`src/rtl/cpu_run_controller.sv`:
```
// Run controller for the 4-bit CPU core: streams a program into the instruction
// RAM, then gates PC_EN for free-run or single-step execution and reports why it stopped.
module cpu_run_controller #(
  parameter int DEPTH      = 9,
  parameter int ADDR_W     = 4,
  parameter int WORD_W     = 18,
  parameter int CNT_W      = 8,
  parameter int MAX_CYCLES = 200
) (
  input  logic              i_clk,
  input  logic              i_rst,
  input  logic              i_load_valid,
  input  logic [WORD_W-1:0] i_load_data,
  input  logic              i_load_last,
  output logic              o_load_ready,
  input  logic              i_start,
  input  logic              i_step,
  input  logic              i_halt_req,
  input  logic              i_clear,
  input  logic [ADDR_W-1:0] i_pc,
  output logic [ADDR_W-1:0] o_ram_wa,
  output logic [WORD_W-1:0] o_ram_wd,
  output logic              o_ram_en,
  output logic              o_pc_en,
  output logic              o_busy,
  output logic              o_done,
  output logic [1:0]        o_done_reason,
  output logic [ADDR_W-1:0] o_prog_len,
  output logic [CNT_W-1:0]  o_cycle_count,
  output logic              o_err_overflow
);

  typedef enum logic [2:0] {
    S_IDLE  = 3'd0,
    S_LOAD  = 3'd1,
    S_READY = 3'd2,
    S_RUN   = 3'd3,
    S_STEP  = 3'd4,
    S_DONE  = 3'd5
  } state_t;

  localparam logic [ADDR_W-1:0] LAST_ADDR   = ADDR_W'(DEPTH - 1);
  localparam logic [CNT_W-1:0]  BUDGET_LAST = CNT_W'(MAX_CYCLES - 1);
  localparam logic [CNT_W-1:0]  CNT_MAX     = {CNT_W{1'b1}};

  state_t            r_state;
  state_t            w_next;
  logic [ADDR_W-1:0] r_wptr;
  logic [ADDR_W-1:0] r_prog_len;
  logic [ADDR_W-1:0] r_ram_wa;
  logic [WORD_W-1:0] r_ram_wd;
  logic              r_ram_en;
  logic              r_err;
  logic [CNT_W-1:0]  r_count;
  logic [1:0]        r_reason;

  logic              w_loading;
  logic              w_accept;
  logic              w_exec;
  logic              w_go;
  logic [ADDR_W-1:0] w_wa;
  logic [1:0]        w_stop;

  assign w_loading = (r_state == S_IDLE) || (r_state == S_LOAD);
  assign w_accept  = i_load_valid && w_loading;
  assign w_exec    = (r_state == S_RUN) || (r_state == S_STEP);
  assign w_wa      = (r_state == S_IDLE) ? {ADDR_W{1'b0}} : r_wptr;
  // a start that is actually taken (clear beats start)
  assign w_go      = ((r_state == S_READY) || (r_state == S_DONE)) && i_start && !i_clear;

  always_comb begin
    w_stop = 2'b00;
    if (i_halt_req) begin
      w_stop = 2'b11;
    end else if (i_pc >= r_prog_len) begin
      w_stop = 2'b01;
    end else if (r_count == BUDGET_LAST) begin
      w_stop = 2'b10;
    end else begin
      w_stop = 2'b00;
    end
  end

  always_comb begin
    w_next = r_state;
    case (r_state)
      S_IDLE: begin
        if (w_accept) begin
          w_next = i_load_last ? S_READY : S_LOAD;
        end else begin
          w_next = S_IDLE;
        end
      end
      S_LOAD: begin
        if (w_accept && (i_load_last || (w_wa == LAST_ADDR))) begin
          w_next = S_READY;
        end else begin
          w_next = S_LOAD;
        end
      end
      S_READY: begin
        if (i_clear) begin
          w_next = S_IDLE;
        end else if (i_start) begin
          w_next = S_RUN;
        end else if (i_step) begin
          w_next = S_STEP;
        end else begin
          w_next = S_READY;
        end
      end
      S_RUN: begin
        if (w_stop != 2'b00) begin
          w_next = S_DONE;
        end else begin
          w_next = S_RUN;
        end
      end
      S_STEP: begin
        if (w_stop != 2'b00) begin
          w_next = S_DONE;
        end else begin
          w_next = S_READY;
        end
      end
      S_DONE: begin
        if (i_clear) begin
          w_next = S_IDLE;
        end else if (i_start) begin
          w_next = S_RUN;
        end else begin
          w_next = S_DONE;
        end
      end
      default: w_next = S_IDLE;
    endcase
  end

  always_ff @(posedge i_clk) begin
    if (i_rst) begin
      r_state <= S_IDLE;
    end else begin
      r_state <= w_next;
    end
  end

  always_ff @(posedge i_clk) begin
    if (i_rst) begin
      r_wptr     <= {ADDR_W{1'b0}};
      r_prog_len <= {ADDR_W{1'b0}};
      r_ram_wa   <= {ADDR_W{1'b0}};
      r_ram_wd   <= {WORD_W{1'b0}};
      r_ram_en   <= 1'b0;
      r_err      <= 1'b0;
      r_count    <= {CNT_W{1'b0}};
      r_reason   <= 2'b00;
    end else begin
      r_ram_en <= w_accept;
      if (w_accept) begin
        r_ram_wa   <= w_wa;
        r_ram_wd   <= i_load_data;
        r_wptr     <= w_wa + ADDR_W'(1);
        r_prog_len <= w_wa + ADDR_W'(1);
      end else if ((w_next == S_IDLE) && (r_state != S_IDLE)) begin
        r_prog_len <= {ADDR_W{1'b0}};
      end

      // a fresh program clears the flag; filling the last slot without load_last sets it
      if (w_accept && (r_state == S_IDLE)) begin
        r_err <= 1'b0;
      end else if (w_accept && !i_load_last && (w_wa == LAST_ADDR)) begin
        r_err <= 1'b1;
      end

      if (w_go) begin
        r_count <= {CNT_W{1'b0}};
      end else if (w_exec && (r_count != CNT_MAX)) begin
        r_count <= r_count + CNT_W'(1);
      end

      if (w_exec && (w_stop != 2'b00)) begin
        r_reason <= w_stop;
      end else if ((r_state == S_DONE) && (w_next != S_DONE)) begin
        r_reason <= 2'b00;
      end
    end
  end

  assign o_load_ready   = w_loading;
  assign o_pc_en        = w_exec;
  assign o_busy         = (r_state == S_LOAD) || w_exec;
  assign o_done         = (r_state == S_DONE);
  assign o_ram_wa       = r_ram_wa;
  assign o_ram_wd       = r_ram_wd;
  assign o_ram_en       = r_ram_en;
  assign o_done_reason  = r_reason;
  assign o_prog_len     = r_prog_len;
  assign o_cycle_count  = r_count;
  assign o_err_overflow = r_err;

endmodule

```
`config.mk`:
```
export PLATFORM = ihp-sg13g2
export DESIGN_NAME = cpu_run_controller
export DESIGN_NICKNAME = d
export VERILOG_FILES = /design/src/rtl/cpu_run_controller.sv
export SDC_FILE = /design/constraint.sdc
export NUM_CORES = 1
export LEC_CHECK = 0
export BUFFER_PORTS_ARGS = -buffer_cell sg13g2_buf_2
export CORE_MARGIN = 30
export CORE_UTILIZATION = 25
export DETAILED_ROUTE_END_ITERATION = 16
export GPL_ROUTABILITY_DRIVEN = 0
export SLEW_MARGIN = 20
export SYNTH_ARGS = -nofsm -noshare
export SYNTH_HDL_FRONTEND = slang
export SYNTH_SLANG_ARGS = --single-unit
```
`constraint.sdc`:
```
create_clock -name i_clk -period 3.4 [get_ports i_clk]
set_clock_uncertainty 0.05 [all_clocks]
set_input_delay 0.68 -clock i_clk [delete_from_list [all_inputs] [get_ports i_clk]]
set_output_delay 0.68 -clock i_clk [all_outputs]
set_load 0.03 [all_outputs]
```
==> results of run 1 <==
[final cells by class]
class,count,area [sq um],share of cell area
sequential,45,2205,0.4068
multi-input combinational,207,1938,0.3575
timing repair buffer,84,738.5,0.1363
tie,45,326.6,0.06026
clock buffer,9,130.6,0.02410
inverter,12,65.32,0.01205
clock inverter,3,16.33,0.003013
[placed cells by master (no fill, tap or decap), drive strengths merged, types with 2 or more instances in the layout]
| cell | n |
|---|---|
| a21oi | 30 |
| nor3 | 6 |
| and4 | 2 |
| inv | 15 |
| or2 | 3 |
| xnor2 | 6 |
| and3 | 2 |
| a21o | 3 |
| nor2 | 34 |
| o21ai | 24 |
| nor2b | 11 |
| nand2b | 6 |
| nand3 | 3 |
| dfrbpq | 45 |
| buf | 93 |
| and2 | 6 |
| nand2 | 51 |
| a22oi | 6 |
| nor4 | 7 |
| tiehi | 45 |
| a221oi | 4 |
[worst min-delay path: stages (launching register included)]
cell	delay, ns
dfrbpq_1	0.18
a21oi_1	0.05
nor2_1	0.04
[power by group through the flow]
stage	clock network, mW	logic [mW]	registers [mW]
after floorplan	0	0.0598	0.771
after global placement	0	0.116	0.758
after detailed placement	0	0.118	0.758
after CTS	0.233	0.118	0.748
after global routing	0.252	0.129	0.749
final	0.223	0.117	0.748
[kinds of logic (layout without fill, tap and decap cells)]
| family | Yosys count | after routing |
|---|---|---|
| xor gates and xnor gates | 6 | 6 |
| and+or+nand+nor | 133 | 133 |
| buffers and inverters | 26 | 108 |
| AOI/OAI and AO/OA | 67 | 67 |
| muxes | 1 | 1 |
| other | 1 | 45 |
| DFF | 45 | 45 |
[stage by stage]
stage / hold WS, ns / cell area [sq um] / util / cells
6_report: 0.2474 / 5420 / 0.3206 / 405
3_3_place_gp: 0.2353 / 5273 / 0.3119 / 393
3_5_place_dp: 0.2372 / 5273 / 0.3119 / 393
5_1_grt: 0.2657 / 5420 / 0.3206 / 405
4_1_cts: 0.2507 / 5420 / 0.3206 / 405
2_1_floorplan: 0.2624 / 4670 / - / 323
[flip-flops by register name, indices dropped and copies added (netlist names)]
signal          flops
o_ram_en            1
o_done_reason       2
r_state             3
o_err_overflow      1
o_ram_wd           18
r_wptr              4
o_cycle_count       8
o_prog_len          4
o_ram_wa            4
[worst paths after layout]
path                                       to  cells past startpoint
setup / recovery                       o_done                      4
hold / removal    o_err_overflow$_SDFFE_PP0P_                      2
setup reg to reg   o_prog_len[0]$_SDFFE_PP0P_                      6
hold reg to reg   o_err_overflow$_SDFFE_PP0P_                      2
[metal layers]
| layer | track usage | routed length [um] |
|---|---|---|
| Metal4 | 0 | 47 |
| Metal3 | 0.06474 | 4769 |
| Metal2 | 0.08673 | 5331 |
| Metal5 | 0 | 0 |
==> out/results.tsv, run 1 <==
stage	metric	value	unit
worst_setup_path	Reg-to-Reg Start	r_state[0]$_SDFF_PP0_	
power	Flop pwr share	0.688	
power	Comb power frac	0.108	
placed_design	Port Buffers	71	
clocking	H-tree Lvls	3	
flow_run	# Max-Cap Violations	0	
synth	Simple-Gate Fraction of Synth Area	0.2711	
synth	Post-synth top cells	nand2_1, dfrbpq_1, nor2_1, a21oi_1, o21ai_1	
outcome	status	finished clean	
grt	Overflow after GRT	0	
synth	count leader, synth	nand2_1	
floorplan	die area	36840	sq um
grt	first-pass GRT wire length	14970	um
floorplan	core area	16900	sq um
route	Routed WL	10150	um
worst_setup_path	flop2flop setup slack	1.95	ns
power	internal power	879.7	uW
worst_setup_path	CP peak stage delay	0.29	ns
route	ANT nets after route	0	
worst_setup_path	CP Cell Sequence	buf_1 -> nand3b_1 -> inv_1 -> buf_2	
grt	vias in the first global route	2219	
finish	Final Net Count	434	
timing	RSZ-0062 raised after global routing	no	
worst_setup_path	element type at the critical path end	output pin	
power	switching portion of total power	0.1907	
synth	area leader, netlist	dfrbpq_1	
timing	Fin Setup TNS	0	ns
worst_setup_path	WP buf/inv	3	
synth	XOR/XNOR Fraction of Synth Area	0.02002	
worst_setup_path	Slowest cell on crit path	nand3b_1	
clocking	clk buf depth	2	
power	PwrDens	200.7	nW/um^2
power	Peak supply drop	1948	uV
route	number of remaining DRC errors	0	
power	clock power share	0.205	
synth	sequential area share after synthesis	0.5067	
timing	Worst Max-Slew Pin Slew	0.2729	ns
grt	Total GRT Usage	0.03733	
route	First-pass DRT Iterations	4	
worst_setup_path	Worst Path Max Fanout	8	
hold_path	min-delay src	o_err_overflow$_SDFFE_PP0P_	
floorplan	die height	191.9	um
worst_setup_path	Worst setup SP type	flop	
clocking	Setup Fix Bufs, Post-CTS	0	
synth	Synth top area share	0.5067	
clocking	CTS tree	done	
clocking	worst skew pair latency	0.23	ns
clocking	Resize count post-CTS	0	
timing	FMAX	0.5154	GHz
route	DRT iter0 DRCs	49	
placed_design	pre-CTS WS	1.641	ns
synth	Post-Syn Area	4351	sq um
synth	ys flop type	dfrbpq_1	
timing	max-fanout violation count	0	
clocking	clock root cell	buf_4	
power	Pleak	732.9	nW
floorplan	floorplan row count	34	
power	Tot Pwr	1.088	mW
worst_setup_path	CP top delay family	buffers and inverters	
finish	Layout fillers	1146	
finish	n_diodes	0	
grt	largest net degree at the start of global routing	9	
power	NetSw	207.5	uW
timing	min Tclk post-route	1.940	ns
clocking	total clock sinks	45	
floorplan	I/O pin count	72	
synth	Post-Syn Area per Cell	15.59	sq um
synth	largest family of logic cells by synthesized area	simple AND/OR/NAND/NOR gates	
synth	Seq cells post-synth	45	
worst_setup_path	critical path data arrival time	1.21	ns
worst_setup_path	beginning of the critical path	r_state[0]$_SDFF_PP0_	
route	wire per inst	25.05	um
floorplan	die width	191.9	um
finish	share of cells above drive strength 1	0.2296	
hold_path	Hold WC Path Type	flop to flop	
timing	final worst-path setup slack	1.460	ns
route	drt via density	5.235	
finish	Area growth syn-to-layout	24.56	%
placed_design	DPL Wire Length	8443	um
timing	final period utilization	0.5707	
timing	Fin. Hold Viols	0	
synth	Post-Syn Instances	279	
grt	initial antenna violation count	0	
synth	Netlist cell types	32	
clocking	cts bufs inserted	9	
floorplan	Tapcells	0	
route	via count	2120	
clocking	Hold Buf Count CTS	0	
timing	Final Setup Violations	0	
floorplan	starting density of the core	0.2574	
clocking	Worst-path clk slew	0.05	ns
synth	yosys warns	1	
synth	multiplexer share of the synthesized area	0.004587	
timing	Worst slew margin	0.8912	
worst_setup_path	critical path data required time	2.67	ns
synth	compound-cell area share of the yosys netlist	0.1497	
timing	number of max-slew violations in the final report	0	
worst_setup_path	Crit Path Class	flop to output pin	
synth	Synth area leaders	dfrbpq_1, nand2_1, a21oi_1	
(Power assumes the default switching activity.)
==> inputs of run 2 (changes only) <==
Settings changed: ABC_AREA from default to 1.
Clock period 3.4 ns to 1.72 ns, I/O delays scaled along.
==> run 2 against run 1 <==
Effect of this change: synthesized cell count down 1.1%; sequential power up 100%; first-iteration DRC count down 2.0%; critical endpoint is now o_busy; largest cell class unchanged; largest power group unchanged.
==> out/results.tsv, run 2 <==
stage	metric	value	unit	change
clocking	H-tree Lvls	3		unchanged
clocking	clk buf depth	2		unchanged
worst_setup_path	element type at the critical path end	output pin		
synth	count leader, synth	dfrbpq_1		
finish	leading cell type in the layout, fill and taps excluded	buf_2		
clocking	Setup Fix Bufs, Post-CTS	0		unchanged
power	Pleak	678.1	nW	-7.5%
route	Routed WL	9495	um	-6.4%
hold_path	Hold WC Path Type	input pin to flop		
outcome	status	finished clean		
floorplan	die width	188.0	um	-2.1%
power	Comb power frac	0.119		+0.011
grt	initial antenna violation count	0		unchanged
synth	yosys warns	1		unchanged
placed_design	pre-CTS WS	0.2696	ns	-1.372 ns
grt	vias in the first global route	2205		-0.63%
synth	Seq cells post-synth	45		unchanged
placed_design	DPL Wire Length	8020	um	-5.0%
grt	Overflow after GRT	0		unchanged
worst_setup_path	flop2flop setup slack	0.30	ns	-1.65 ns
hold_path	min-delay src	i_rst		
route	ANT nets after route	0		unchanged
grt	GRT Max-Usage Layer	Metal2		
power	Peak supply drop	4881	uV	+150%
floorplan	die height	188.0	um	-2.1%
timing	FMAX	0.6940	GHz	
route	drt via density	5.096		-2.6%
route	First-pass DRT Iterations	4		unchanged
grt	first-pass GRT wire length	14310	um	-4.4%
grt	Total GRT Usage	0.03665		-0.0006833
finish	n_diodes	0		unchanged
finish	highest-count cells in the layout ignoring fill and taps	buf_2, inv_1, dfrbpq_1, tiehi, a21oi_1		
power	switching portion of total power	0.1966		+0.005866
worst_setup_path	Reg2Reg Depth	11		+5
synth	Netlist cell types	25		-22%
worst_setup_path	critical path data arrival time	1.05	ns	-0.16 ns
timing	min Tclk post-route	1.441	ns	
worst_setup_path	Worst Path Max Fanout	6		-2
route	wire per inst	23.44	um	-6.4%
clocking	Resize count post-CTS	0		unchanged
finish	max reg flops	18		unchanged
clocking	CTS tree	done		
synth	Post-Syn Area per Cell	14.84	sq um	-4.9%
route	via count	2064		-2.6%
route	DRT iter0 DRCs	48		-2.0%
floorplan	I/O pin count	72		unchanged
clocking	total clock sinks	45		unchanged
floorplan	Tapcells	0		unchanged
finish	Final Net Count	434		unchanged
timing	Worst slew margin	0.8295		-0.06167
synth	Synth top area share	0.5383		+0.03164
synth	Synth area leaders	dfrbpq_1, a21oi_1, nand2_1		
placed_design	Port Buffers	71		unchanged
timing	max-fanout violation count	0		unchanged
grt	Metal3 Usage GRT	0.06798		+0.003244
floorplan	starting density of the core	0.2571		-0.0002865
clocking	worst skew pair latency	0.23	ns	about the same
timing	Fin. Hold Viols	0		unchanged
timing	WHS	0.1913	ns	-0.05614 ns
synth	area leader, netlist	dfrbpq_1		
worst_setup_path	Crit Path Class	flop to output pin		
worst_setup_path	Reg-to-Reg End	o_cycle_count[5]$_SDFFE_PP0P_		
finish	Layout fillers	1101		-3.9%
flow_run	# Max-Cap Violations	0		unchanged
clocking	clock root cell	buf_4		
hold_path	hold path depth	2		unchanged
worst_setup_path	Reg-to-Reg Start	r_state[0]$_SDFF_PP0_		
clocking	Worst-path clk slew	0.05	ns	about the same
finish	Area growth syn-to-layout	27.47	%	
power	Flop pwr share	0.683		-0.005
synth	Post-Syn Area	4095	sq um	-5.9%
timing	Fin Setup TNS	0	ns	unchanged
synth	ys flop type	dfrbpq_1		
power	clock power share	0.198		-0.007
timing	final period utilization	0.8378		
synth	sequential area share after synthesis	0.5383		+0.03164
power	Tot Pwr	2.196	mW	+100%
timing	RSZ-0062 raised after global routing	no		
finish	Non-Filler Instances	405		unchanged
synth	Post-Syn Instances	276		-1.1%
placed_design	DP Area	5073	sq um	-3.8%
timing	final worst-path setup slack	0.2791	ns	-1.181 ns
power	NetSw	431.7	uW	+110%
finish	share of cells above drive strength 1	0.2395		+0.009877
timing	Final Setup Violations	0		unchanged
grt	Metal2 usage	0.07950		-0.007230
floorplan	floorplan row count	33		-2.9%
power	PwrDens	420.6	nW/um^2	+110%
placed_design	Cells after DPL	393		unchanged
synth	Post-synth top cells	dfrbpq_1, inv_1, a21oi_1, nand2_1, o21ai_1		
clocking	Hold Buf Count CTS	0		unchanged
finish	final core occ	0.3278		+0.007120
worst_setup_path	Worst setup SP type	flop		
power	internal power	1.763	mW	+100%
hold_path	worst hold path endpoint	o_err_overflow$_SDFFE_PP0P_		
route	number of remaining DRC errors	0		unchanged
grt	grt Metal4 use	0		unchanged
floorplan	die area	35340	sq um	-4.1%
timing	Worst Max-Slew Pin Slew	0.4275	ns	+0.1546 ns
timing	number of max-slew violations in the final report	0		unchanged
clocking	cts bufs inserted	9		unchanged
worst_setup_path	critical path data required time	1.33	ns	-1.34 ns
floorplan	core area	15930	sq um	-5.8%
grt	largest net degree at the start of global routing	9		unchanged
finish	Design Area, Final	5220	sq um	-3.7%
==> run 2: critical path, stage by stage (launching register included) <==
cell and delay [ns]:
dfrbpq_1 0.24, inv_1 0.11, nor3_2 0.05, nor2_1 0.20
nand2_1 0.09, buf_2 0.13
==> run 2: how the worst max path moves through the flow <==
stage / from / to / slack [ns] / cells past startpoint
2_1_floorplan: o_cycle_count[1]$_SDFFE_PP0P_ / o_cycle_count[5]$_SDFFE_PP0P_ / 0.41 / 10
3_3_place_gp: i_load_valid / o_ram_wd[1]$_SDFFE_PP0P_ / 0.29 / 7
3_5_place_dp: i_load_valid / o_ram_wd[6]$_SDFFE_PP0P_ / 0.27 / 7
4_1_cts: r_state[0]$_SDFF_PP0_ / o_busy / 0.27 / 5
5_1_grt: r_state[0]$_SDFF_PP0_ / o_cycle_count[5]$_SDFFE_PP0P_ / 0.14 / 11
6_report: r_state[0]$_SDFF_PP0_ / o_busy / 0.28 / 5
==> run 2: cell families (layout without fill, tap and decap cells) <==
logic type,after synthesis,after routing,synth area share
buffers and inverters,57,142,0.08241
AND/OR/NAND/NOR,104,104,0.2224
flip-flops,45,45,0.5383
AO/OA/AOI/OAI,69,69,0.1551
other,1,45,0.001772
==> run 2: power by group through the flow <==
stage	Combinational, mW	Sequential (mW)	Clock [mW]
2_1_floorplan	0.115	1.56	0
3_3_place_gp	0.261	1.52	0
3_5_place_dp	0.265	1.52	0
4_1_cts	0.266	1.50	0.457
5_1_grt	0.291	1.50	0.501
6_report	0.262	1.50	0.435
==> run 2: layout make-up <==
cell class | instances | area, sq um | share of cell area
sequential | 45 | 2205 | 0.4223
multi-input combinational | 173 | 1546 | 0.2961
timing repair buffer | 84 | 738.5 | 0.1415
tie | 45 | 326.6 | 0.06257
inverter | 46 | 257.6 | 0.04936
clock buffer | 9 | 130.6 | 0.02503
clock inverter | 3 | 16.33 | 0.003128
==> run 2: per-layer routing <==
layer,routed length [um],share of wire
Metal5,0,0
Metal3,4855,0.51
Metal4,42,0.0044
Metal2,4596,0.48
==> inputs of run 3 (changes only) <==
Settings changed: ABC_AREA 1 to 0.
Clock period 1.72 ns to 1.2 ns, I/O delays scaled along.
==> run 3 against run 2 <==
Effect of this change: clock power grew 47%; sequential power up 41%; hold slack lost 0.070 ns; utilization up 0.95 points; flip-flop and latch count did not move; die area rose by 4.2%; cell count rose by 4.9%; largest cell class unchanged; highest routed layer unchanged.
==> out/results.tsv, run 3 (synthesized netlist as in run 1, its figures left out) <==
stage	metric	value	unit	change
finish	Layout fillers	1137		+3.3%
finish	max reg flops	18		unchanged
grt	Total GRT Usage	0.03882		+0.002174
timing	number of max-slew violations in the final report	0		unchanged
timing	min Tclk post-route	1.147	ns	
grt	largest net degree at the start of global routing	9		unchanged
worst_setup_path	CP peak stage delay	0.22	ns	-0.02 ns
power	Pleak	719.3	nW	+6.1%
clocking	clk buf depth	2		unchanged
clocking	worst skew pair latency	0.23	ns	about the same
clocking	H-tree Lvls	3		unchanged
route	Metal4 WL	141	um	+240%
floorplan	die height	191.9	um	+2.1%
route	DRT iter0 DRCs	94		+96%
worst_setup_path	critical path data arrival time	0.86	ns	-0.19 ns
route	DR WL Metal3	4953	um	+2.0%
grt	Overflow after GRT	0		unchanged
timing	Worst slew margin	0.8902		+0.06068
worst_setup_path	CP Cell Sequence	nand2b_1 -> mux2_2 -> inv_4 -> buf_8		
route	Routed WL	10450	um	+10%
placed_design	DPL Wire Length	8468	um	+5.6%
worst_setup_path	Crit Path Class	flop to output pin		
route	number of remaining DRC errors	0		unchanged
worst_setup_path	WP buf/inv	2		unchanged
outcome	status	finished clean		
timing	Worst Max-Slew Pin Slew	0.2754	ns	-0.1522 ns
finish	multi-input gate area in the final layout	1956	sq um	+27%
hold_path	Hold WC Path Type	input pin to flop		
worst_setup_path	Worst setup SP type	flop		
route	WL Metal2	5355	um	+17%
route	via count	2272		+10%
worst_setup_path	Worst Path Max Fanout	6		unchanged
route	First-pass DRT Iterations	4		unchanged
worst_setup_path	CP top delay family	flip-flops		
finish	Final Net Count	454		+4.6%
power	PwrDens	549.1	nW/um^2	+31%
route	wire per inst	24.59	um	+4.9%
grt	first-pass GRT wire length	15850	um	+11%
route	ANT nets after route	0		unchanged
timing	final period utilization	0.9561		
timing	max-fanout violation count	0		unchanged
placed_design	Port Buffers	71		unchanged
floorplan	floorplan row count	34		+3.0%
finish	highest-count cells in the layout ignoring fill and taps	buf_2, nand2_1, tiehi		
power	Peak supply drop	3931	uV	-19%
timing	Final Setup Violations	0		unchanged
finish	n_diodes	0		unchanged
floorplan	die area	36840	sq um	+4.2%
worst_setup_path	Slowest cell on crit path	dfrbpq_2		
finish	leading cell type in the layout, fill and taps excluded	buf_2		
finish	Non-Filler Instances	425		+4.9%
finish	share of cells above drive strength 1	0.2682		+0.02873
floorplan	die width	191.9	um	+2.1%
finish	register area	2210	sq um	+0.25%
timing	RSZ-0062 raised after global routing	yes		
timing	Fin. Hold Viols	0		unchanged
clocking	CTS tree	done		
placed_design	Cells after DPL	403		+2.5%
clocking	total clock sinks	45		unchanged
flow_run	# Max-Cap Violations	0		unchanged
grt	vias in the first global route	2362		+7.1%
clocking	clock root cell	buf_4		
finish	Area growth syn-to-layout	31.03	%	
timing	WHS	0.1216	ns	-0.06973 ns
floorplan	I/O pin count	72		unchanged
grt	initial antenna violation count	0		unchanged
worst_setup_path	element type at the critical path end	output pin		
clocking	Worst-path clk slew	0.05	ns	about the same
clocking	cts bufs inserted	9		unchanged
timing	FMAX	0.8716	GHz	
floorplan	Tapcells	0		unchanged
worst_setup_path	critical path data required time	0.91	ns	-0.42 ns
floorplan	starting density of the core	0.2574		+0.0002865
route	drt via density	5.346		+4.9%
floorplan	core area	16900	sq um	+6.1%
[run 3: cell types whose count changed in the layout (fill, tap and decap cells not counted), sizes merged, moves of 8 or more]
cell	before	now
nor3	14	6
inv	49	15
a21oi	39	30
nor2	24	34
nand2	40	51
buf	93	113
[run 3: power breakdown]
| part | internal, mW | switching, mW | total, mW |
|---|---|---|---|
| Combinational | 0.146 | 0.226 | 0.372 |
| Clock | 0.284 | 0.353 | 0.638 |
| Sequential | 2.10 | 0.0249 | 2.12 |
| Total | 2.53 | 0.604 | 3.13 |
[run 3: worst register-to-register path: cells and delay by family, from the launching register on]
| kind | cells | stage delay (ns) |
|---|---|---|
| buffers and inverters | 1 | 0.09 |
| flip-flops | 1 | 0.22 |
| AO/OA/AOI/OAI | 2 | 0.22 |
| AND/OR/NAND/NOR | 3 | 0.44 |
[run 3: timing repair]
action	CTS	global route
hold buffers	0	0
setup buffers	1	9
pin swaps	0	3
endpoints found under the setup margin	3	11
resized for setup	7	11
[run 3: layout make-up]
type                       instances  share of cell area
clock buffer                       9             0.02292
clock inverter                     3            0.002864
inverter                          12             0.01273
multi-input combinational        207              0.3431
sequential                        45              0.3877
tie                               45             0.05729
timing repair buffer             104              0.1735
[run 3: metrics by stage]
step | cell area (sq um) | util | worst slack (ns) | total power [mW] | TNS, ns
6_report | 5701 | 0.3373 | 0.05266 | 3.130 | 0
5_1_grt | 5701 | 0.3373 | -0.02311 | 3.275 | -0.03519
4_1_cts | 5579 | 0.3301 | 0.002490 | 3.163 | 0
3_5_place_dp | 5401 | 0.3196 | 0.05348 | 2.503 | 0
2_1_floorplan | 4670 | - | 0.06431 | 2.355 | 0
3_3_place_gp | 5401 | 0.3196 | 0.09318 | 2.498 | 0
[run 3: final timing paths]
check | from | end | slack (ns) | cells after the start
worst min-delay path | i_load_data[14] | o_ram_wd[14]$_SDFFE_PP0P_ | 0.12 | 3
worst min register to register | o_ram_wd[15]$_SDFFE_PP0P_ | o_ram_wd[15]$_SDFFE_PP0P_ | 0.25 | 2
worst max-delay path | r_state[1]$_SDFF_PP0_ | o_pc_en | 0.05 | 4
worst max register to register | r_state[0]$_SDFF_PP0_ | o_prog_len[0]$_SDFFE_PP0P_ | 0.07 | 6
[run 3: layer usage]
metal,part of all wire,GRT usage
Metal2,0.51,0.09060
Metal3,0.47,0.06701
Metal4,0.013,0
Metal5,0,0
